The PDK used here is ASAP7 with modified .lib files: the timing, capacitance and power values were changed, while the .lef, .gds and wire RC files are unchanged. All results below are for the modified .lib, and differ from what the original PDK gives.

[src/rtl/stream_mux2to1_arb.sv]
// stream_mux2to1_arb: merges two valid/ready streams through one registered stage, round-robin with burst limit.
// Define MUX_SRC_TAG_EN to register the source index of each word on out_src_o (otherwise tied 0).
module stream_mux2to1_arb #(
    parameter int DATA_W    = 8,
    parameter int MAX_BURST = 4
) (
    input  logic              clk,
    input  logic              rst,
    input  logic [DATA_W-1:0] in0_data_i,
    input  logic              in0_valid_i,
    output logic              in0_ready_o,
    input  logic [DATA_W-1:0] in1_data_i,
    input  logic              in1_valid_i,
    output logic              in1_ready_o,
    output logic [DATA_W-1:0] out_data_o,
    output logic              out_valid_o,
    input  logic              out_ready_i,
    output logic              out_src_o
);
    typedef enum logic [1:0] {IDLE, GRANT0, GRANT1} state_t;

    localparam logic [3:0] CNT_MAX = 4'(MAX_BURST - 1);

    state_t            state_q, state_d;
    logic [3:0]        cnt_q, cnt_d;
    logic              last_q, last_d;
    logic [DATA_W-1:0] data_q;
    logic              valid_q;
    logic              load_ok, src, own_v, oth_v, xfer;
    state_t            other;

    always_comb begin
        load_ok     = ~valid_q | out_ready_i;
        src         = state_q == GRANT1;
        own_v       = src ? in1_valid_i : in0_valid_i;
        oth_v       = src ? in0_valid_i : in1_valid_i;
        other       = src ? GRANT0 : GRANT1;
        in0_ready_o = ~rst & (state_q == GRANT0) & load_ok;
        in1_ready_o = ~rst & (state_q == GRANT1) & load_ok;
        xfer        = (in0_ready_o & in0_valid_i) | (in1_ready_o & in1_valid_i);
        state_d     = state_q;
        cnt_d       = cnt_q;
        last_d      = last_q;
        if (state_q == IDLE) begin
            if (in0_valid_i | in1_valid_i)
                state_d = (in0_valid_i & (~in1_valid_i | last_q)) ? GRANT0 : GRANT1;
            cnt_d = '0;
        end else if (xfer) begin
            last_d = src;
            // burst limit only bites while the other side waits; otherwise the count saturates
            if (oth_v && cnt_q == CNT_MAX) begin
                state_d = other;
                cnt_d   = '0;
            end else begin
                cnt_d = (cnt_q == CNT_MAX) ? cnt_q : cnt_q + 4'd1;
            end
        end else if (~own_v) begin
            state_d = oth_v ? other : IDLE;
            cnt_d   = '0;
        end
    end

    always_ff @(posedge clk) begin
        if (rst) begin
            state_q <= IDLE;
            cnt_q   <= '0;
            last_q  <= 1'b1;
            data_q  <= '0;
            valid_q <= 1'b0;
        end else begin
            state_q <= state_d;
            cnt_q   <= cnt_d;
            last_q  <= last_d;
            valid_q <= xfer | (valid_q & ~out_ready_i);
            if (xfer)
                data_q <= src ? in1_data_i : in0_data_i;
        end
    end

`ifdef MUX_SRC_TAG_EN
    logic src_q;

    always_ff @(posedge clk) begin
        if (rst)
            src_q <= 1'b0;
        else if (xfer)
            src_q <= src;
    end

    assign out_src_o = src_q;
`else
    assign out_src_o = 1'b0;
`endif

    assign out_data_o  = data_q;
    assign out_valid_o = valid_q;
endmodule

[config.mk]
export PLATFORM = asap7
export DESIGN_NAME = stream_mux2to1_arb
export DESIGN_NICKNAME = d
export VERILOG_FILES = /design/src/rtl/stream_mux2to1_arb.sv
export SDC_FILE = /design/constraint.sdc
export NUM_CORES = 1
export LEC_CHECK = 0
export BUFFER_PORTS_ARGS = -buffer_cell BUFx4_ASAP7_75t_R
export CAP_MARGIN = 20
export CORE_MARGIN = 1
export CORE_UTILIZATION = 35
export CORNER = TC
export CTS_BUF_LIST = BUFx4_ASAP7_75t_R BUFx8_ASAP7_75t_R
export DETAILED_ROUTE_END_ITERATION = 7
export SLEW_MARGIN = 40
export SYNTH_ARGS = -nofsm -noshare
export SYNTH_HDL_FRONTEND = slang
export SYNTH_SLANG_ARGS = --single-unit
export TC_NLDM_LIB_FILES = /design/modified/asap7sc7p5t_AO_RVT_TT_nldm_211120.lib /design/modified/asap7sc7p5t_INVBUF_RVT_TT_nldm_220122.lib /design/modified/asap7sc7p5t_OA_RVT_TT_nldm_211120.lib /design/modified/asap7sc7p5t_SIMPLE_RVT_TT_nldm_211120.lib /design/modified/asap7sc7p5t_SEQ_RVT_TT_nldm_220123.lib
[constraint.sdc]
# times in ps, capacitances in fF
create_clock -name clk -period 460 [get_ports clk]
set_clock_uncertainty 10 [all_clocks]
set_input_delay 46 -clock clk [delete_from_list [all_inputs] [get_ports clk]]
set_output_delay 46 -clock clk [all_outputs]
set_load 1 [all_outputs]
[asap7_excerpts/config.mk]
# From asap7/config.mk (excerpt)
# The design's config.mk overrides what is set with ?=.
export DONT_USE_CELLS          = *x1p*_ASAP7* *xp*_ASAP7*
export DONT_USE_CELLS          += SDF* ICG*
export IO_PLACER_H             ?= M4
export IO_PLACER_V             ?= M5
export MIN_ROUTING_LAYER       ?= M2
export MIN_CLK_ROUTING_LAYER   ?= M4
export MAX_ROUTING_LAYER       ?= M7
[asap7_excerpts/tech.lef]
# From asap7/lef/asap7_tech_1x_201209.lef (excerpt)
LAYER M1
  TYPE ROUTING ;
  DIRECTION VERTICAL ;
  PITCH 0.036 ;
  WIDTH 0.018 ;
END M1
LAYER M2
  TYPE ROUTING ;
  DIRECTION HORIZONTAL ;
  WIDTH 0.018 ;
  PITCH 0.045 0.036 ;
END M2
LAYER M3
  TYPE ROUTING ;
  DIRECTION VERTICAL ;
  PITCH 0.036 ;
  WIDTH 0.018 ;
END M3
LAYER M4
  TYPE ROUTING ;
  DIRECTION HORIZONTAL ;
  PITCH 0.048 ;
  WIDTH 0.024 ;
END M4
LAYER M5
  TYPE ROUTING ;
  DIRECTION VERTICAL ;
  PITCH 0.048 ;
  WIDTH 0.024 ;
END M5
LAYER M6
  TYPE ROUTING ;
  DIRECTION HORIZONTAL ;
  PITCH 0.064 ;
  WIDTH 0.032 ;
END M6
LAYER M7
  TYPE ROUTING ;
  DIRECTION VERTICAL ;
  PITCH 0.064 ;
  WIDTH 0.032 ;
  TYPE ROUTING ;
  DIRECTION VERTICAL ;
END M7
# From asap7/lef/asap7sc7p5t_28_R_1x_220121a.lef (excerpt)
SITE asap7sc7p5t
  CLASS CORE ;
  SIZE 0.054 BY 0.270 ;
END asap7sc7p5t
[asap7_excerpts/setRC.tcl]
# From asap7/setRC.tcl (excerpt)
# kohm/um and fF/um, for estimates until the routed wires are extracted.
set_layer_rc -layer M2 -resistance 4.62311E-02 -capacitance 1.84542E-01
set_layer_rc -layer M3 -resistance 3.63251E-02 -capacitance 1.53955E-01
set_layer_rc -layer M4 -resistance 2.03083E-02 -capacitance 1.89434E-01
set_layer_rc -layer M5 -resistance 1.93005E-02 -capacitance 1.71593E-01
set_layer_rc -layer M6 -resistance 1.18619E-02 -capacitance 1.76146E-01
set_layer_rc -layer M7 -resistance 1.25311E-02 -capacitance 1.47030E-01
set_wire_rc -signal -resistance 3.23151E-02 -capacitance 1.73323E-01
set_wire_rc -clock -resistance 5.13971E-02 -capacitance 1.44549E-01
[asap7_excerpts/modified/cells.lib]
/* Modified .lib (not the original ASAP7 values) */
/* Excerpt of the modified library that the flow read. Cells: for some kinds of gate, the type with
   the most total area after synthesis of run 1. It also covers part of the worst setup path after
   layout of run 1. Some of that path's arcs have their delay table, with only the index points near
   the path's slews and loads. Further tables are examples, with their first few index points only.
   Units and nominal conditions, the same in each file, are given once. Everything else is left out.
   */
/* /design/modified/asap7sc7p5t_AO_RVT_TT_nldm_211120.lib (modified) */
library (asap7sc7p5t_AO_RVT_TT_nldm_211120) {
  delay_model : table_lookup;
  capacitive_load_unit (1,ff);
  leakage_power_unit : "1pW";
  time_unit : "1ps";
  voltage_unit : "1V";
  nom_voltage : 0.7;
  lu_table_template (delay_template_7x7_x1) {
    variable_1 : input_net_transition;
    variable_2 : total_output_net_capacitance;
  }
  cell (AO21x1_ASAP7_75t_R) {
    area : 0.08748;
    leakage_power () {
      value : 118.906;
    }
    pin (Y) {
      direction : output;
      function : "(A1 * A2) + (B)";
      max_capacitance : 46.08;
      timing () {
        related_pin : "A1";
        timing_sense : positive_unate;
        timing_type : combinational;
        cell_rise (delay_template_7x7_x1) {
          index_1 ("5, 10");
          index_2 ("0.72, 1.44, 2.88");
          values ( \
            "9.25568, 11.0723, 14.3734", \
            "9.87068, 11.6865, 14.9845" \
          );
        }
      }
    }
    pin (A1) {
      direction : input;
      capacitance : 0.544905;
      rise_capacitance : 0.544905;
      fall_capacitance : 0.536529;
    }
    pin (A2) {
      direction : input;
      capacitance : 0.55862;
      rise_capacitance : 0.55862;
      fall_capacitance : 0.558218;
    }
    pin (B) {
      direction : input;
      capacitance : 0.559322;
      rise_capacitance : 0.55322;
      fall_capacitance : 0.559322;
    }
  }
}
/* /design/modified/asap7sc7p5t_INVBUF_RVT_TT_nldm_220122.lib (modified) */
library (asap7sc7p5t_INVBUF_RVT_TT_nldm_211120) {
  lu_table_template (delay_template_7x7_x1) {
    variable_1 : input_net_transition;
    variable_2 : total_output_net_capacitance;
  }
  power_lut_template (power_template_7x7_x1) {
    variable_1 : input_transition_time;
    variable_2 : total_output_net_capacitance;
  }
  cell (BUFx4_ASAP7_75t_R) {
    area : 0.10206;
    pin (Y) {
      direction : output;
      function : "A";
      max_capacitance : 184.32;
      timing () {
        related_pin : "A";
        timing_sense : positive_unate;
        timing_type : combinational;
        cell_rise (delay_template_7x7_x1) {
          index_1 ("10, 20");
          index_2 ("2.88, 5.76, 11.52");
          values ( \
            "20.5811, 23.8153, 29.0262", \
            "23.4715, 26.5562, 31.8319" \
          );
        }
      }
    }
    pin (A) {
      direction : input;
      capacitance : 0.549526;
      rise_capacitance : 0.549526;
      fall_capacitance : 0.549366;
    }
  }
  cell (BUFx6f_ASAP7_75t_R) {
    area : 0.1458;
    leakage_power () {
      value : 462.477;
    }
    pin (Y) {
      direction : output;
      function : "A";
      max_capacitance : 184.32;
      internal_power () {
        related_pin : "A";
        rise_power (power_template_7x7_x1) {
          index_1 ("5, 10");
          index_2 ("2.88, 5.76");
          values ( \
            "0.465669, 0.486763", \
            "0.456082, 0.475662" \
          );
        }
      }
    }
    pin (A) {
      direction : input;
      capacitance : 1.22693;
      rise_capacitance : 1.22572;
      fall_capacitance : 1.22693;
    }
  }
  cell (INVx1_ASAP7_75t_R) {
    area : 0.04374;
    leakage_power () {
      value : 53.2052;
    }
    pin (Y) {
      direction : output;
      function : "!A";
      max_capacitance : 46.08;
    }
    pin (A) {
      direction : input;
      capacitance : 0.576533;
      rise_capacitance : 0.576533;
      fall_capacitance : 0.576272;
    }
  }
  cell (INVx2_ASAP7_75t_R) {
    area : 0.05832;
    pin (Y) {
      direction : output;
      function : "!A";
      max_capacitance : 92.16;
      timing () {
        related_pin : "A";
        timing_sense : negative_unate;
        timing_type : combinational;
        cell_rise (delay_template_7x7_x1) {
          index_1 ("40, 80");
          index_2 ("1.44, 2.88, 5.76");
          values ( \
            "10.7056, 14.4601, 20.0241", \
            "14.4179, 19.6147, 27.4322" \
          );
        }
      }
    }
    pin (A) {
      direction : input;
      capacitance : 1.10931;
      rise_capacitance : 1.10931;
      fall_capacitance : 1.1082;
    }
  }
}
/* /design/modified/asap7sc7p5t_OA_RVT_TT_nldm_211120.lib (modified) */
library (asap7sc7p5t_OA_RVT_TT_nldm_211120) {
  lu_table_template (delay_template_7x7_x1) {
    variable_1 : input_net_transition;
    variable_2 : total_output_net_capacitance;
  }
  power_lut_template (power_template_7x7_x1) {
    variable_1 : input_transition_time;
    variable_2 : total_output_net_capacitance;
  }
  cell (OA211x2_ASAP7_75t_R) {
    area : 0.11664;
    leakage_power () {
      value : 297.878;
    }
    pin (Y) {
      direction : output;
      function : "(A1 * B * C) + (A2 * B * C)";
      max_capacitance : 92.16;
      timing () {
        related_pin : "A1";
        timing_sense : positive_unate;
        timing_type : combinational;
        cell_rise (delay_template_7x7_x1) {
          index_1 ("5, 10, 20");
          index_2 ("1.44, 2.88");
          values ( \
            "14.0666, 16.3052", \
            "14.82, 17.0614", \
            "16.4749, 18.7082" \
          );
        }
      }
      internal_power () {
        related_pin : "C";
        when : "(!A1 * A2 * B)";
        rise_power (power_template_7x7_x1) {
          index_1 ("5, 10");
          index_2 ("1.44, 2.88");
          values ( \
            "0.1861, 0.192213", \
            "0.184151, 0.190401" \
          );
        }
      }
    }
    pin (A1) {
      direction : input;
      capacitance : 0.385593;
      rise_capacitance : 0.381667;
      fall_capacitance : 0.385593;
    }
    pin (A2) {
      direction : input;
      capacitance : 0.408357;
      rise_capacitance : 0.408154;
      fall_capacitance : 0.408357;
    }
    pin (B) {
      direction : input;
      capacitance : 0.311111;
      rise_capacitance : 0.311111;
      fall_capacitance : 0.306164;
    }
    pin (C) {
      direction : input;
      capacitance : 0.319519;
      rise_capacitance : 0.319519;
      fall_capacitance : 0.312726;
    }
  }
}
/* /design/modified/asap7sc7p5t_SIMPLE_RVT_TT_nldm_211120.lib (modified) */
library (asap7sc7p5t_SIMPLE_RVT_TT_nldm_211120) {
  lu_table_template (delay_template_7x7_x1) {
    variable_1 : input_net_transition;
    variable_2 : total_output_net_capacitance;
  }
  cell (AND3x1_ASAP7_75t_R) {
    area : 0.08748;
    leakage_power () {
      value : 111.844;
    }
    pin (Y) {
      direction : output;
      function : "(A * B * C)";
      max_capacitance : 46.08;
      timing () {
        related_pin : "B";
        timing_sense : positive_unate;
        timing_type : combinational;
        cell_rise (delay_template_7x7_x1) {
          index_1 ("20, 40");
          index_2 ("0.72, 1.44");
          values ( \
            "26.0983, 29.7788", \
            "29.9532, 33.7599" \
          );
        }
      }
    }
    pin (A) {
      direction : input;
      capacitance : 0.460009;
      rise_capacitance : 0.4595;
      fall_capacitance : 0.460009;
    }
    pin (B) {
      direction : input;
      capacitance : 0.431352;
      rise_capacitance : 0.431352;
      fall_capacitance : 0.422059;
    }
    pin (C) {
      direction : input;
      capacitance : 0.430786;
      rise_capacitance : 0.430786;
      fall_capacitance : 0.420636;
    }
  }
  cell (NAND2x1_ASAP7_75t_R) {
    area : 0.08748;
    leakage_power () {
      value : 117.694;
    }
    pin (Y) {
      direction : output;
      function : "(!A) + (!B)";
      max_capacitance : 46.08;
      timing () {
        related_pin : "A";
        timing_sense : negative_unate;
        timing_type : combinational;
        cell_rise (delay_template_7x7_x1) {
          index_1 ("5, 10, 20");
          index_2 ("0.72, 1.44, 2.88");
          values ( \
            "7.36774, 9.47232, 13.5772", \
            "8.58567, 10.7593, 14.8505", \
            "11.183, 13.3157, 17.4576" \
          );
        }
      }
    }
    pin (A) {
      direction : input;
      capacitance : 0.910968;
      rise_capacitance : 0.910968;
      fall_capacitance : 0.877653;
    }
    pin (B) {
      direction : input;
      capacitance : 0.911105;
      rise_capacitance : 0.909736;
      fall_capacitance : 0.911105;
    }
  }
  cell (NOR2x1_ASAP7_75t_R) {
    area : 0.08748;
    leakage_power () {
      value : 156.74;
    }
    pin (Y) {
      direction : output;
      function : "(!A * !B)";
      max_capacitance : 46.08;
      timing () {
        related_pin : "A";
        timing_sense : negative_unate;
        timing_type : combinational;
        cell_rise (delay_template_7x7_x1) {
          index_1 ("5, 10, 20");
          index_2 ("0.72, 1.44");
          values ( \
            "7.12204, 9.27502", \
            "8.27587, 10.4459", \
            "10.1078, 12.5224" \
          );
        }
      }
    }
    pin (A) {
      direction : input;
      capacitance : 0.690938;
      rise_capacitance : 0.664983;
      fall_capacitance : 0.690938;
    }
    pin (B) {
      direction : input;
      capacitance : 0.701854;
      rise_capacitance : 0.701854;
      fall_capacitance : 0.70015;
    }
  }
  cell (OR3x1_ASAP7_75t_R) {
    area : 0.08748;
    leakage_power () {
      value : 169.913;
    }
    pin (Y) {
      direction : output;
      function : "(A) + (B) + (C)";
      max_capacitance : 46.08;
      timing () {
        related_pin : "A";
        timing_sense : positive_unate;
        timing_type : combinational;
        cell_rise (delay_template_7x7_x1) {
          index_1 ("5, 10");
          index_2 ("0.72, 1.44, 2.88");
          values ( \
            "11.1759, 13.7466, 18.6318", \
            "12.5835, 15.1493, 20.0422" \
          );
        }
      }
    }
    pin (A) {
      direction : input;
      capacitance : 0.396311;
      rise_capacitance : 0.396311;
      fall_capacitance : 0.394906;
    }
    pin (B) {
      direction : input;
      capacitance : 0.370552;
      rise_capacitance : 0.362968;
      fall_capacitance : 0.370552;
    }
    pin (C) {
      direction : input;
      capacitance : 0.370743;
      rise_capacitance : 0.362452;
      fall_capacitance : 0.370743;
    }
  }
  cell (TIELOx1_ASAP7_75t_R) {
    area : 0.04374;
    leakage_power () {
      value : 1.52314;
    }
    pin (L) {
      direction : output;
      function : "0";
    }
  }
  cell (XNOR2x2_ASAP7_75t_R) {
    area : 0.16038;
    leakage_power () {
      value : 290.941;
    }
    pin (Y) {
      direction : output;
      function : "(A * B) + (!A * !B)";
      max_capacitance : 92.16;
      timing () {
        related_pin : "A";
        timing_sense : positive_unate;
        timing_type : combinational;
        when : "B";
        cell_rise (delay_template_7x7_x1) {
          index_1 ("5, 10, 20");
          index_2 ("1.44, 2.88, 5.76");
          values ( \
            "11.8424, 13.8409, 17.2731", \
            "12.4668, 14.4651, 17.8979", \
            "13.6825, 15.6742, 19.0943" \
          );
        }
      }
    }
    pin (A) {
      direction : input;
      capacitance : 0.729491;
      rise_capacitance : 0.726295;
      fall_capacitance : 0.729491;
    }
    pin (B) {
      direction : input;
      capacitance : 0.705261;
      rise_capacitance : 0.705261;
      fall_capacitance : 0.626827;
    }
  }
}
/* /design/modified/asap7sc7p5t_SEQ_RVT_TT_nldm_220123.lib (modified) */
library (asap7sc7p5t_SEQ_RVT_TT_nldm_220123) {
  lu_table_template (delay_template_7x7) {
    variable_1 : input_net_transition;
    variable_2 : total_output_net_capacitance;
  }
  power_lut_template (passive_power_template_7x1) {
    variable_1 : input_transition_time;
  }
  cell (DFFHQNx1_ASAP7_75t_R) {
    area : 0.2916;
    leakage_power () {
      value : 257.305;
    }
    pin (QN) {
      direction : output;
      function : "IQN";
      max_capacitance : 46.08;
      timing () {
        related_pin : "CLK";
        timing_sense : non_unate;
        timing_type : rising_edge;
        cell_fall (delay_template_7x7) {
          index_1 ("10, 20, 40");
          index_2 ("2.88, 5.76, 11.52");
          values ( \
            "40.0508, 48.2525, 61.866", \
            "42.2098, 50.4135, 64.0317", \
            "45.9242, 54.1292, 67.7576" \
          );
        }
      }
    }
    pin (CLK) {
      direction : input;
      capacitance : 0.41302;
      rise_capacitance : 0.412786;
      fall_capacitance : 0.41302;
      internal_power () {
        when : "(!D * !QN)";
        fall_power (passive_power_template_7x1) {
          index_1 ("5, 10");
          values ( \
            "0.372994, 0.370763" \
          );
        }
      }
    }
    pin (D) {
      direction : input;
      capacitance : 0.486175;
      rise_capacitance : 0.486175;
      fall_capacitance : 0.483464;
    }
    ff (IQN,IQNN) {
      clocked_on : "CLK";
      next_state : "!D";
    }
  }
}
# results with the modified .lib
## Word-level counts from Yosys, hierarchy flattened

Index checks and enable logic that the tools add are counted.

| storage, ports and cells | value |
|---|---|
| register bits after elaboration | 16 |
| latch bits | 0 |
| bits in writable memories | 0 |
| ROM bits | 0 |
| output and inout port bits | 12 |
| memories kept | 0 |

| operators by class | value |
|---|---|
| add/sub/neg operators | 1 |
| multiply operators | 0 |
| div/mod/pow operators | 0 |
| order comparisons | 0 |
| equal/unequal tests | 8 |
| shift-type cells | 0 |
| mux-type cells | 15 |
| bitwise logic cells | 18 |
| reduce and logical (&&, ||, !) cells | 6 |

Operators by type and width:

| operator | number |
|---|---|
| $mux 2 | 8 |
| $mux 4 | 4 |
| $and 1x1->1 | 8 |
| $mux 8 | 1 |
| $ne 3x1->1 const B | 2 |
| $not 1->1 | 5 |
| $or 1x1->1 | 5 |
| $add 4x1->4 const B | 1 |
| $eq 4x2->1 const B | 1 |
| $ne 2x1->1 const B | 2 |
| $reduce_and 2->1 | 2 |
| $ne 3x2->1 const B | 1 |
| $reduce_and 3->1 | 1 |
| $eq 2x1->1 const B | 1 |
| $eq 2x2->1 const B | 1 |
| $logic_not 2->1 | 1 |
| $mux 1 | 2 |
| $reduce_or 2->1 | 1 |
| $logic_and 1x1->1 | 1 |

## Logic depth before layout (Yosys ltp)

Gate-level depths: netlist of run 1.

| depth | value |
|---|---|
| word-level depth | 7 |
| mapped depth | 9 |

## Worst setup path before layout of run 1

No wires, ideal clock.

| path | value |
|---|---|
| path type | reg-to-reg |
| from | register state_q[0] |
| to | register data_q[6], in the netlist out_data_o[6] |
| arrival time | 182.8 ps |
| required time | 443.5 ps |
| path slack | 260.8 ps |
| stages on the path, launching flop included | 9 |
| clock period less this slack | 199.2 ps |
| cells stage by stage | DFFHQNx1 -> INVx2 -> OR5x1 -> BUFx3 -> AND2x4 -> BUFx6f -> NAND2x1 -> OA211x2 -> BUFx6f |

| between the ends | value |
|---|---|
| word-level cells in the longest chain between the ends | 5 |

Ends and longest elaborated chain:

| item | RTL line | source |
|---|---|---|
| from (decl) | 24 | `state_t state_q, state_d;` |
| from (signal assigned) | 71 | `state_q <= state_d;` |
| $eq 2x1->1 or $eq 2x2->1 (tied branches) | 38, 34, 39 |  |
| $and 1x1->1 (on tied branches) (2 in series) | 38, 39 |  |
| $and 1x1->1 | 40 | `xfer = (in0_ready_o & in0_valid_i) \| (in1_ready_o & in1_valid_i);` |
| $or 1x1->1 | 40 |  |
| to (signal assigned) | 76 | `data_q <= src ? in1_data_i : in0_data_i;` |
| to (decl) | 27 | `logic [DATA_W-1:0] data_q;` |

Several ways; a longest one is shown, not always the timed one.
A chain may end at the register's enable or synchronous reset.

## Worst setup path after layout of run 1

| path | value |
|---|---|
| from | register state_q[0] |
| to | output port in0_ready_o |

| between the ends | value |
|---|---|
| word-level cells in the longest chain between the ends | 3 |

Ends and longest elaborated chain:

| item | RTL line | source |
|---|---|---|
| $eq 2x1->1 | 38 | `in0_ready_o = ~rst & (state_q == GRANT0) & load_ok;` |
| $and 1x1->1 (2 in series) | 38 |  |
| to (decl) | 11 | `output logic in0_ready_o,` |

No other way between the ends.

## Use of the excerpt's cells after synthesis of run 1

Instances and area:

| cell type | number | total area (um2) |
|---|---|---|
| DFFHQNx1 | 16 | 4.666 |
| BUFx6f | 10 | 1.458 |
| OA211x2 | 11 | 1.283 |
| AND3x1 | 14 | 1.225 |
| AO21x1 | 14 | 1.225 |
| NAND2x1 | 10 | 0.875 |
| INVx1 | 14 | 0.612 |
| NOR2x1 | 4 | 0.350 |
| OR3x1 | 3 | 0.262 |
| XNOR2x2 | 1 | 0.160 |
| INVx2 | 2 | 0.117 |
| TIELOx1 | 1 | 0.044 |
| other types (16) | 33 | 3.528 |
| all cells | 133 | 15.805 |

## Worst setup path after layout of run 1, arc by arc

With extracted wires. A load is pins plus wire; the timer also models wire resistance, so a delay can differ from the table's value at that load.

| launch | value |
|---|---|
| path type | reg-to-output |
| launch clock arrival | 39.6 ps |

Arcs:

| cell type | pins | transitions | input wire delay (ps) | slew at the input (ps) | load capacitance (fF) | arc delay (ps) | arrival at the output (ps) |
|---|---|---|---|---|---|---|---|
| DFFHQNx1 | CLK->QN | rise->fall | 0.0 | 15.3 | 11.49 | 62.2 | 101.8 |
| INVx2 | A->Y | fall->rise | 1.3 | 62.2 | 4.44 | 20.7 | 123.8 |
| AND3x1 | B->Y | rise->rise | 0.5 | 26.2 | 0.84 | 27.9 | 152.2 |
| BUFx4 | A->Y | rise->rise | 0.1 | 14.5 | 1.15 | 20.0 | 172.3 |

| at the end point | value |
|---|---|
| arrival time | 172.4 ps |
| required time | 404.0 ps |
| path slack | 231.6 ps |

# results with the modified .lib
==> results of run 1 <==
cell usage after synthesis, types with 3 or more instances:
cell	instances	area (um^2)
DFFHQNx1_ASAP7_75t_R	16	4.67
AND3x1_ASAP7_75t_R	14	1.22
AO21x1_ASAP7_75t_R	14	1.22
INVx1_ASAP7_75t_R	14	0.612
OA211x2_ASAP7_75t_R	11	1.28
BUFx6f_ASAP7_75t_R	10	1.46
NAND2x1_ASAP7_75t_R	10	0.875
AND2x2_ASAP7_75t_R	6	0.525
BUFx2_ASAP7_75t_R	5	0.365
NOR2x1_ASAP7_75t_R	4	0.350
OA21x2_ASAP7_75t_R	4	0.408
OR3x1_ASAP7_75t_R	3	0.262
cell type report:
class	count	area, um^2	share of cell area, %
clock buffers	4	0.481	2.55
inverters	17	0.831	4.41
multi-input cells	82	8.27	43.9
flip-flops and latches	16	4.67	24.7
well taps	48	1.40	7.42
tie cells	1	0.0437	0.232
repair buffers	31	3.16	16.8
cells in the final DEF (no fill, tap or decap), types with 2 or more instances in the layout:
cell type,netlist,routed
OAI21x1_ASAP7_75t_R,2,2
OA211x2_ASAP7_75t_R,11,11
OR5x1_ASAP7_75t_R,2,2
NAND2x1_ASAP7_75t_R,10,10
INVx1_ASAP7_75t_R,14,14
BUFx4_ASAP7_75t_R,0,34
INVx2_ASAP7_75t_R,2,2
AO32x1_ASAP7_75t_R,2,2
AOI211x1_ASAP7_75t_R,2,2
NOR2x1_ASAP7_75t_R,4,4
DFFHQNx1_ASAP7_75t_R,16,16
AO21x1_ASAP7_75t_R,14,14
OA21x2_ASAP7_75t_R,4,4
OR3x1_ASAP7_75t_R,3,3
AND2x2_ASAP7_75t_R,6,6
AND3x1_ASAP7_75t_R,14,14
through the flow:
stage               hold slack [ps]  util (%)  cell area (um^2)  setup slack, ps
floorplan                      31.1         -              15.8              261
global placement               32.4      42.7              18.4              242
detailed placement             33.4      42.7              18.4              242
CTS                            10.4      43.8              18.9              232
global route                   9.93      43.8              18.9              226
finish                         10.9      43.8              18.9              232
final timing paths:
check / from / endpoint / slack [ps] / cells after the start
max: state_q[0]$_SDFFE_PP0P_ / in0_ready_o / 232 / 3
min: rst / out_valid_o$_SDFF_PP0_ / 11 / 2
max reg2reg: state_q[0]$_SDFFE_PP0P_ / out_data_o[0]$_SDFFE_PP0P_ / 239 / 5
min reg2reg: last_q$_SDFFE_PP1P_ / last_q$_SDFFE_PP1P_ / 33 / 2
kinds of logic (layout without fill, tap and decap cells):
group | Yosys count | after routing | share of synthesized area (%)
AO/OA/AOI/OAI | 39 | 39 | 27.1
other | 1 | 1 | 0.277
buffers and inverters | 34 | 52 | 17.9
XOR/XNOR | 1 | 1 | 1.01
AND/OR/NAND/NOR | 42 | 42 | 24.2
flip-flops | 16 | 16 | 29.5
power by group through the flow:
stage | combinational, mW | sequential [mW] | clock [mW]
after floorplan | 0.0779 | 0.0443 | 0
after global placement | 0.0768 | 0.0506 | 0
after detailed placement | 0.0761 | 0.0507 | 0
after CTS | 0.0769 | 0.0498 | 0.0304
after global routing | 0.0809 | 0.0506 | 0.0321
final | 0.0765 | 0.0497 | 0.0299
sequential cells by signal (all words and copies together), names as in the netlist:
name and cells:
out_data_o 8, out_valid_o 1, last_q 1, state_q 2
cnt_q 4
metal layers:
layer  part of all wire [%]  wire [um]
M2                       37        109
M4                       11         31
M7                        0          0
M3                       46        137
M5                      5.8         17
M6                        0          0
worst register-to-register path, stage delays in order (launching register included):
cell,delay [ps]
DFFHQNx1_ASAP7_75t_R,66
INVx2_ASAP7_75t_R,21
OR5x1_ASAP7_75t_R,52
AND2x4_ASAP7_75t_R,37
NAND2x1_ASAP7_75t_R,15
OA211x2_ASAP7_75t_R,14
==> results_tabular.tex, run 1 <==
\begin{tabular}{lr}
\hline
Metric & Value \\
\hline
\multicolumn{2}{l}{\textbf{Logic synthesis}} \\
Cell area after technology mapping & 15.8 um\^{}2 \\
Yosys Warn Count & 1 \\
Post-synthesis async set-or-reset flop share & 0\% \\
Flip-flop and latch count after synthesis & 16 \\
Top flip-flop cell by instance count after synthesis & DFFHQNx1\_ASAP7\_75t\_R \\
Count of different cell masters after synthesis & 28 \\
Number of instances in the synthesized netlist & 133 \\
Synthesized netlist net count & 154 \\
Sequential share of the synthesized area & between 20\% and 30\% \\
Syn Area/Cell & 0.119 um\^{}2 \\
\multicolumn{2}{l}{\textbf{Clock network}} \\
Number of H-tree branching levels & 1 \\
Num CTS Buffers & 3 \\
CTS Buffer Depth & 2 \\
Clock Sink Count & 16 \\
Count of hold buffers inserted by post-cts repair & 0 \\
Root Driver & BUFx4\_ASAP7\_75t\_R \\
Post-CTS Resized & 0 \\
Buffer count from post-CTS setup fixing & 0 \\
TritonCTS clock tree & built \\
Clock latency reported for the late side of the worst-skew pair & 40 ps \\
Reg clk slew, reported paths & $\sim$15 ps \\
\multicolumn{2}{l}{\textbf{Setup path}} \\
Setup crit end kind & output pin \\
Highest-delay cell along the critical path & DFFHQNx1\_ASAP7\_75t\_R \\
Delay of the slowest critical-path stage & 62 ps \\
WP data arrival & 172 ps \\
Worst Path Max Fanout & 17 \\
Critical path startpoint category & flop \\
Cell family contributing the most delay on the critical path & flip-flops \\
Type of the worst setup path & flop to output pin \\
Required arrival time at the worst endpoint & between 400 and 500 ps \\
Critical Path, Cell by Cell & INVx2 -> AND3x1 -> BUFx4 \\
Worst Path Buf+Inv & 2 \\
\multicolumn{2}{l}{\textbf{Route}} \\
Drt initial violations & 17 \\
Wire length per cell & between 1 and 1.5 um \\
Vias per cell & 5.97 \\
Vias & 1188 \\
Length of the first detailed-routing pass in iterations & 2 \\
DRT antenna net count & 0 \\
DRC errors left & 0 \\
Final routed wirelength across all metal layers & between 200 and 300 um \\
\multicolumn{2}{l}{\textbf{Die}} \\
Die area & 76.0 um\^{}2 \\
Number of placed I/O pins & 33 \\
Starting utilization of the core area & 36.7\% \\
Core Box Area & 43.0 um\^{}2 \\
Die height & 8.72 um \\
Die boundary width & 8.72 um \\
Number of rows created at floorplan & 24 \\
\multicolumn{2}{l}{\textbf{Power}} \\
P\_int & just under 100 uW \\
Leak pwr & $\sim$21 nW \\
Net switching power figure & between 50 and 60 uW \\
Switching part of the total & 37.7\% \\
Combinational power share & 49.0\% \\
Post-route total power & 156 uW \\
Share of total power in sequential cells & 31.8\% \\
Share of total power in the clock network & 19.2\% \\
Power density normalized to cell area & 8280 nW/um\^{}2 \\
Worst vdd ir & 1.56 mV \\
\multicolumn{2}{l}{\textbf{Layout}} \\
Final-layout fill cell count & approximately 230 \\
Layout area overhead & 19.3\% \\
Net total in the final layout & 173 \\
Diodes inserted & 0 \\
Share of post-route cells with drive strength above 1 & 41.7\% \\
Post-Layout Cell Count & 199 \\
\multicolumn{2}{l}{\textbf{GRT}} \\
Overflow left after global routing & 0 \\
Via count of the first global-routing pass & around 1100 \\
Busiest layer in global routing & M2 \\
Maximum number of pins on one net before global-route repair & 18 \\
M3 Use GR & 9.45\% \\
First-pass GRT wire length & between 400 and 500 um \\
M2 usage in global routing & 11.0\% \\
M4 track utilization from global routing & 1.55\% \\
Global-route usage over all layers & 5.02\% \\
\multicolumn{2}{l}{\textbf{STA}} \\
Hold Violations, Final & 0 \\
Max Clk Rate & about 4.4 GHz \\
Count of final setup violators & 0 \\
Unrepaired setup endpoints after global routing & false \\
Total Neg Setup Slack & 0 ps \\
Period Utilization, post-route & 49.6\% \\
Slew at the pin with the worst max-slew slack & $\sim$76 ps \\
Final Critical Period & 228 ps \\
Max-slew headroom at the worst pin & approximately 76\% \\
Pins Over Slew Limit & 0 \\
\multicolumn{2}{l}{\textbf{Place}} \\
Placed wire-length estimate after detailed placement & between 200 and 250 um \\
Buffers on Ports & 31 \\
Post-Place Cells & 195 \\
Gpl congestion & 0.495 \\
\multicolumn{2}{l}{\textbf{Outcome}} \\
Result of the run & finished, final reports clean \\
\multicolumn{2}{l}{\textbf{Worst hold path}} \\
Min-Delay Path Class & input pin to flop \\
\multicolumn{2}{l}{\textbf{Run}} \\
Max-cap check violation count & 0 \\
\hline
\end{tabular}
Power figures use the tool's default switching activity.
==> run 2: changes to the inputs <==
==> constraint.sdc (replaced) <==
# times in ps, capacitances in fF
create_clock -name clk -period 190 [get_ports clk]
set_clock_uncertainty 10 [all_clocks]
set_input_delay 19 -clock clk [delete_from_list [all_inputs] [get_ports clk]]
set_output_delay 19 -clock clk [all_outputs]
set_load 1 [all_outputs]
# results with the modified .lib
==> run 2 against run 1 <==
Net effect:
- via count up 7.1%
- largest cell class unchanged
- highest routed layer unchanged
- sequential cell count unchanged
- worst hold slack worse by 8.0 ps
- sequential share of layout area down 2.0 points
- final area up 8.7%
- combinational power rose to 3.2 times the previous value
- count of clock-buffer cells in the layout down 1
- core utilization up 3.8 points
- setup slack worse by 230 ps
==> results_tabular.tex, run 2 (same netlist as run 1, synthesis figures left out) <==
\begin{tabular}{lr}
\hline
Metric & Value \\
\hline
\multicolumn{2}{l}{\textbf{Outcome}} \\
Result of the run & finished, final reports clean (unchanged) \\
\multicolumn{2}{l}{\textbf{GRT}} \\
First-pass GRT wire length & 518 um (was 493 um) \\
Overflow left after global routing & 0 (unchanged) \\
Global-route usage over all layers & 5.19\% (was 5.02\%) \\
Maximum number of pins on one net before global-route repair & 18 (unchanged) \\
Via count of the first global-routing pass & 1219 (was 1122) \\
\multicolumn{2}{l}{\textbf{Setup path}} \\
Critical path startpoint category & flop (unchanged) \\
Worst reg2reg setup slack & 4 ps (was 239 ps) \\
Endpoint of the worst setup timing path & in0\_ready\_o (unchanged) \\
Required arrival time at the worst endpoint & 161 ps (was 404 ps) \\
Worst Path Max Fanout & 3 (was 17) \\
Cell count of the worst reg-to-reg path & 6 (was 5) \\
Worst setup path start & out\_valid\_o\$\_SDFF\_PP0\_ (was state\_q[0]\$\_SDFFE\_PP0P\_) \\
WP data arrival & 158 ps (was 172 ps) \\
R2r startpoint & out\_valid\_o\$\_SDFF\_PP0\_ (was state\_q[0]\$\_SDFFE\_PP0P\_) \\
Type of the worst setup path & flop to output pin (unchanged) \\
Reg-to-reg critical path endpoint & cnt\_q[2]\$\_SDFFE\_PP0P\_ (was out\_data\_o[0]\$\_SDFFE\_PP0P\_) \\
Setup crit end kind & output pin (unchanged) \\
\multicolumn{2}{l}{\textbf{Clock network}} \\
CTS Buffer Depth & 2 (unchanged) \\
Reg clk slew, reported paths & 15 ps (about the same) \\
Num CTS Buffers & 3 (unchanged) \\
Number of H-tree branching levels & 1 (unchanged) \\
TritonCTS clock tree & built (unchanged) \\
Clock latency reported for the late side of the worst-skew pair & 39 ps (was 40 ps) \\
Clock Sink Count & 16 (unchanged) \\
Root Driver & BUFx4\_ASAP7\_75t\_R (unchanged) \\
\multicolumn{2}{l}{\textbf{Run}} \\
Max-cap check violation count & 0 (unchanged) \\
\multicolumn{2}{l}{\textbf{Route}} \\
M2 Wirelength & 132 um (was 109 um) \\
Vias & 1272 (was 1188) \\
Drt initial violations & 23 (was 17) \\
DRC errors left & 0 (unchanged) \\
Vias per cell & 5.89 (was 5.97) \\
Wire length per cell & 1.52 um (was 1.48 um) \\
Length of the first detailed-routing pass in iterations & 2 (unchanged) \\
DRT antenna net count & 0 (unchanged) \\
M3 Routed Length & 151 um (was 137 um) \\
Final routed wirelength across all metal layers & 329 um (was 295 um) \\
Length of routed M4 wiring & 30 um (was 31 um) \\
\multicolumn{2}{l}{\textbf{Place}} \\
Cell area reported after detailed placement & 18.9 um\^{}2 (was 18.4 um\^{}2) \\
Placed wire-length estimate after detailed placement & 239 um (was 224 um) \\
Post-placement setup slack & 10.6 ps (was 242 ps) \\
Buffers on Ports & 31 (unchanged) \\
Gpl congestion & 0.498 (was 0.495) \\
\multicolumn{2}{l}{\textbf{Die}} \\
Starting utilization of the core area & 36.7\% (unchanged) \\
Die boundary width & 8.72 um (unchanged) \\
Number of rows created at floorplan & 24 (unchanged) \\
Die area & 76.0 um\^{}2 (unchanged) \\
Core Box Area & 43.0 um\^{}2 (unchanged) \\
Number of placed I/O pins & 33 (unchanged) \\
Die height & 8.72 um (unchanged) \\
\multicolumn{2}{l}{\textbf{STA}} \\
Max-slew headroom at the worst pin & 87.0\% (was 76.4\%) \\
Slew at the pin with the worst max-slew slack & 41.7 ps (was 75.6 ps) \\
Final Critical Period & 187 ps \\
Worst setup slack after layout & 3.15 ps (was 232 ps) \\
Period Utilization, post-route & 98.3\% \\
Hold Violations, Final & 0 (unchanged) \\
Max Clk Rate & 5.35 GHz \\
Pins Over Slew Limit & 0 (unchanged) \\
Count of final setup violators & 0 (unchanged) \\
Total Neg Setup Slack & 0 ps (unchanged) \\
Post-route worst hold slack & 2.88 ps (was 10.9 ps) \\
\multicolumn{2}{l}{\textbf{Layout}} \\
Most frequent standard cell in the layout excluding fill and tap cells & BUFx4\_ASAP7\_75t\_R (unchanged) \\
Number of flip-flops under the largest register name & 8 (unchanged) \\
Net total in the final layout & 191 (was 173) \\
Share of post-route cells with drive strength above 1 & 48.2\% (was 41.7\%) \\
Layout area overhead & 29.6\% (was 19.3\%) \\
Diodes inserted & 0 (unchanged) \\
Finished layout cell area & 20.5 um\^{}2 (was 18.9 um\^{}2) \\
Highest-count cells in the layout ignoring fill and taps & BUFx4\_ASAP7\_75t\_R, DFFHQNx1\_ASAP7\_75t\_R, INVx1\_ASAP7\_75t\_R, AND3x1\_ASAP7\_75t\_R, AO21x1\_ASAP7\_75t\_R (unchanged) \\
\multicolumn{2}{l}{\textbf{Power}} \\
Power density normalized to cell area & 19700 nW/um\^{}2 (was 8280 nW/um\^{}2) \\
Worst vdd ir & 4.56 mV (was 1.56 mV) \\
Post-route total power & 403 uW (was 156 uW) \\
Leak pwr & 24.9 nW (was 21.4 nW) \\
\multicolumn{2}{l}{\textbf{Worst hold path}} \\
Min-Delay Path Class & input pin to flop (unchanged) \\
\hline
\end{tabular}
run 2: report_power, final:
part / total [mW] / switching, mW / internal [mW]
Combinational: 0.243 / 0.107 / 0.136
Sequential: 0.106 / 0.0168 / 0.0895
Clock: 0.0544 / 0.0278 / 0.0267
run 2: metrics by stage:
step,std cells,utilization (%)
global placement,201,43.9
global route,216,47.6
floorplan,133,-
CTS,209,45.7
detailed placement,201,43.9
finish,216,47.6
run 2: critical path: stages, from the launching register on:
cell                  delay, ps
DFFHQNx1_ASAP7_75t_R         35
OR2x2_ASAP7_75t_R            21
AND2x4_ASAP7_75t_R           20
AND3x1_ASAP7_75t_R           27
BUFx4f_ASAP7_75t_R           15
run 2: worst min-delay path by stage:
stage,cells after the start,endpoint,start
finish,4,state_q[1]$_SDFFE_PP0P_,in1_valid_i
detailed placement,2,out_valid_o$_SDFF_PP0_,rst
CTS,4,state_q[1]$_SDFFE_PP0P_,in1_valid_i
floorplan,1,out_valid_o$_SDFF_PP0_,rst
global placement,2,out_valid_o$_SDFF_PP0_,rst
global route,3,last_q$_SDFFE_PP1P_,rst
run 2: cell type report:
type,instances,area (um^2)
well taps,48,1.40
fillers,219,22.6
tie cells,1,0.0437
inverters,17,0.831
multi-input cells,84,8.66
repair buffers,47,4.58
flip-flops and latches,16,4.67
clock buffers,3,0.306
run 2: routing by layer:
layer	global-route usage, %	part of all wire, %	vias to the layer above
M4	1.98	9.1	17
M7	0	0	-
M1	-	-	521
M3	9.78	46	79
M5	2.02	4.6	0
M2	11.5	40	655
M6	0	0	0
run 2: repair_timing:
| action | CTS | global route |
|---|---|---|
| resized for setup | 1 | 5 |
| endpoints found under the setup margin | 2 | 11 |
| gates cloned | 0 | 2 |
| endpoints found under the hold margin | 4 | 0 |
| pin swaps | 1 | 4 |
| hold buffers | 3 | 0 |
| setup buffers | 2 | 5 |
==> run 3: changes to the inputs <==
--- a/config.mk
+++ b/config.mk
@@ -12,6 +12,8 @@
 export CORNER = TC
 export CTS_BUF_LIST = BUFx4_ASAP7_75t_R BUFx8_ASAP7_75t_R
 export DETAILED_ROUTE_END_ITERATION = 7
+export HOLD_SLACK_MARGIN = 12.0
+export PLACE_DENSITY_LB_ADDON = 0.3
 export SLEW_MARGIN = 40
 export SYNTH_ARGS = -nofsm -noshare
 export SYNTH_HDL_FRONTEND = slang
# results with the modified .lib
==> run 3 against run 2 <==
Net effect:
- first-iteration DRC count up 26%
- sequential share of layout area down 0.30 points
- sequential power about the same
- maximum frequency down 0.27%
- global-route usage up 0.27 points
- clock power up 34%
- final area up 1.4%
- critical path type unchanged
- critical endpoint unchanged
- largest cell class unchanged
==> results_tabular.tex, run 3 (same netlist as run 1, synthesis figures left out) <==
\begin{tabular}{lr}
\hline
Metric & Value \\
\hline
\multicolumn{2}{l}{\textbf{Route}} \\
Wire length per cell & 1.47 um (was 1.52 um) \\
DRC errors left & 0 (unchanged) \\
Vias per cell & 5.83 (was 5.89) \\
DRT antenna net count & 0 (unchanged) \\
Drt initial violations & 29 (was 23) \\
Vias & 1289 (was 1272) \\
Length of the first detailed-routing pass in iterations & 4 (was 2) \\
Final routed wirelength across all metal layers & 325 um (was 329 um) \\
\multicolumn{2}{l}{\textbf{Clock network}} \\
Root Driver & BUFx4\_ASAP7\_75t\_R (unchanged) \\
TritonCTS clock tree & built (unchanged) \\
Clock Sink Count & 16 (unchanged) \\
Num CTS Buffers & 3 (unchanged) \\
Clock latency reported for the late side of the worst-skew pair & 40 ps (was 39 ps) \\
Number of H-tree branching levels & 1 (unchanged) \\
CTS Buffer Depth & 2 (unchanged) \\
Reg clk slew, reported paths & 15 ps (about the same) \\
\multicolumn{2}{l}{\textbf{GRT}} \\
Overflow left after global routing & 0 (unchanged) \\
Via count of the first global-routing pass & 1291 (was 1219) \\
Maximum number of pins on one net before global-route repair & 18 (unchanged) \\
First-pass GRT wire length & 544 um (was 518 um) \\
Global-route usage over all layers & 5.46\% (was 5.19\%) \\
\multicolumn{2}{l}{\textbf{Setup path}} \\
WP data arrival & 158 ps (about the same) \\
Critical path startpoint category & flop (unchanged) \\
Setup crit end kind & output pin (unchanged) \\
Worst Path Max Fanout & 3 (unchanged) \\
Required arrival time at the worst endpoint & 161 ps (about the same) \\
Type of the worst setup path & flop to output pin (unchanged) \\
\multicolumn{2}{l}{\textbf{STA}} \\
Period Utilization, post-route & 98.6\% (was 98.3\%) \\
Max-slew headroom at the worst pin & 86.8\% (was 87.0\%) \\
Pins Over Slew Limit & 0 (unchanged) \\
Worst setup slack after layout & 2.65 ps (was 3.15 ps) \\
Final Critical Period & 187 ps (about the same) \\
Count of final setup violators & 0 (unchanged) \\
Unrepaired setup endpoints after global routing & true \\
Hold Violations, Final & 0 (unchanged) \\
Slew at the pin with the worst max-slew slack & 42.2 ps (was 41.7 ps) \\
Max Clk Rate & 5.34 GHz (was 5.35 GHz) \\
\multicolumn{2}{l}{\textbf{Layout}} \\
Area taken by flip-flops and latches & 4.67 um\^{}2 (unchanged) \\
Most frequent standard cell in the layout excluding fill and tap cells & BUFx4\_ASAP7\_75t\_R (unchanged) \\
Share of post-route cells with drive strength above 1 & 49.7\% (was 48.2\%) \\
Post-layout utilization of the core & 48.2\% (was 47.6\%) \\
Layout area overhead & 31.4\% (was 29.6\%) \\
Number of flip-flops under the largest register name & 8 (unchanged) \\
Area of combinational cells with multiple inputs & 8.51 um\^{}2 (was 8.66 um\^{}2) \\
Net total in the final layout & 195 (was 191) \\
Final-layout fill cell count & 227 (was 219) \\
Diodes inserted & 0 (unchanged) \\
Highest-count cells in the layout ignoring fill and taps & BUFx4\_ASAP7\_75t\_R, DFFHQNx1\_ASAP7\_75t\_R (was BUFx4\_ASAP7\_75t\_R, DFFHQNx1\_ASAP7\_75t\_R, INVx1\_ASAP7\_75t\_R, AND3x1\_ASAP7\_75t\_R, AO21x1\_ASAP7\_75t\_R) \\
\multicolumn{2}{l}{\textbf{Die}} \\
Starting utilization of the core area & 36.7\% (unchanged) \\
Die height & 8.72 um (unchanged) \\
Die boundary width & 8.72 um (unchanged) \\
Core Box Area & 43.0 um\^{}2 (unchanged) \\
Number of placed I/O pins & 33 (unchanged) \\
Number of rows created at floorplan & 24 (unchanged) \\
Die area & 76.0 um\^{}2 (unchanged) \\
\multicolumn{2}{l}{\textbf{Place}} \\
Gpl congestion & 0.493 (was 0.498) \\
Placed wire-length estimate after detailed placement & 239 um (about the same) \\
Buffers on Ports & 31 (unchanged) \\
Post-placement setup slack & 11.0 ps (was 10.6 ps) \\
\multicolumn{2}{l}{\textbf{Worst hold path}} \\
Min-Delay Path Class & input pin to flop (unchanged) \\
\multicolumn{2}{l}{\textbf{Power}} \\
Switching part of the total & 36.6\% (was 37.5\%) \\
Share of total power in sequential cells & 25.5\% (was 26.4\%) \\
P\_int & 264 uW (was 252 uW) \\
Combinational power share & 57.0\% (was 60.2\%) \\
Power density normalized to cell area & 20100 nW/um\^{}2 (was 19700 nW/um\^{}2) \\
Leak pwr & 24.4 nW (was 24.9 nW) \\
Worst vdd ir & 4.04 mV (was 4.56 mV) \\
Net switching power figure & 153 uW (was 151 uW) \\
Share of total power in the clock network & 17.5\% (was 13.5\%) \\
\multicolumn{2}{l}{\textbf{Run}} \\
Max-cap check violation count & 0 (unchanged) \\
\multicolumn{2}{l}{\textbf{Outcome}} \\
Result of the run & finished, final reports clean (unchanged) \\
\hline
\end{tabular}
run 3: cell types whose count changed in the layout (fill, tap and decap cells not counted), sizes merged:
cell and delta:
AND2 -1, BUF +6
run 3: cell type report:
class,count,share of cell area (%)
Multi-Input combinational cell,83,41.0
Timing Repair Buffer,52,23.2
Sequential cell,16,22.5
Tap cell,48,6.74
Inverter,17,4.00
Clock buffer,4,2.32
Tie cell,1,0.211
run 3: timing repair:
| action | CTS | global route |
|---|---|---|
| setup buffers | 1 | 0 |
| hold buffers | 14 | 0 |
| endpoints found under the hold margin | 12 | 0 |
| resized for setup | 1 | 4 |
| pin swaps | 1 | 3 |
| endpoints found under the setup margin | 2 | 3 |
| cloned | 0 | 1 |
run 3: stage by stage:
step                std cells  setup TNS (ps)  hold slack (ps)  power (mW)  cell area [um^2]
floorplan                 133           -37.9             4.65       0.296              15.8
global placement          201               0             27.0       0.329              18.9
detailed placement        201               0             26.5       0.331              18.9
CTS                       220               0             15.1       0.413              20.5
global route              221           -1.88             15.7       0.435              20.8
finish                    221               0             15.5       0.417              20.8
run 3: critical path, stage by stage, from the launching register on:
cell and delay (ps):
DFFHQNx1_ASAP7_75t_R 37, OR2x2_ASAP7_75t_R 20, AND2x4_ASAP7_75t_R 19, AND3x1_ASAP7_75t_R 27, BUFx4f_ASAP7_75t_R 15
run 3: path summary, 6_finish.rpt:
check | start | endpoint | slack, ps | depth (start not counted)
max | out_valid_o$_SDFF_PP0_ | in0_ready_o | 3 | 4
min | in0_valid_i | state_q[0]$_SDFFE_PP0P_ | 15 | 5
max reg2reg | out_valid_o$_SDFF_PP0_ | out_data_o[1]$_SDFFE_PP0P_ | 5 | 5
min reg2reg | last_q$_SDFFE_PP1P_ | last_q$_SDFFE_PP1P_ | 33 | 2
run 3: power by group through the flow:
stage / sequential, mW / clock [mW] / combinational, mW
final: 0.107 / 0.0731 / 0.238
after global routing: 0.108 / 0.0776 / 0.250
after CTS: 0.107 / 0.0738 / 0.232
after detailed placement: 0.109 / 0 / 0.222
after global placement: 0.109 / 0 / 0.221
after floorplan: 0.107 / 0 / 0.189
run 3: metal layers:
metal  track usage (%)  wire length [um]  vias to the layer above  share of wire [%]
M7                   0                 0                        -                  0
M6                   0                 0                        0                  0
M5                2.41                16                        0                4.9
M4                1.82                27                       20                8.3
M3                10.3               151                       84                 46
M2                12.1               130                      656                 40
M1                   -                 -                      529                  -
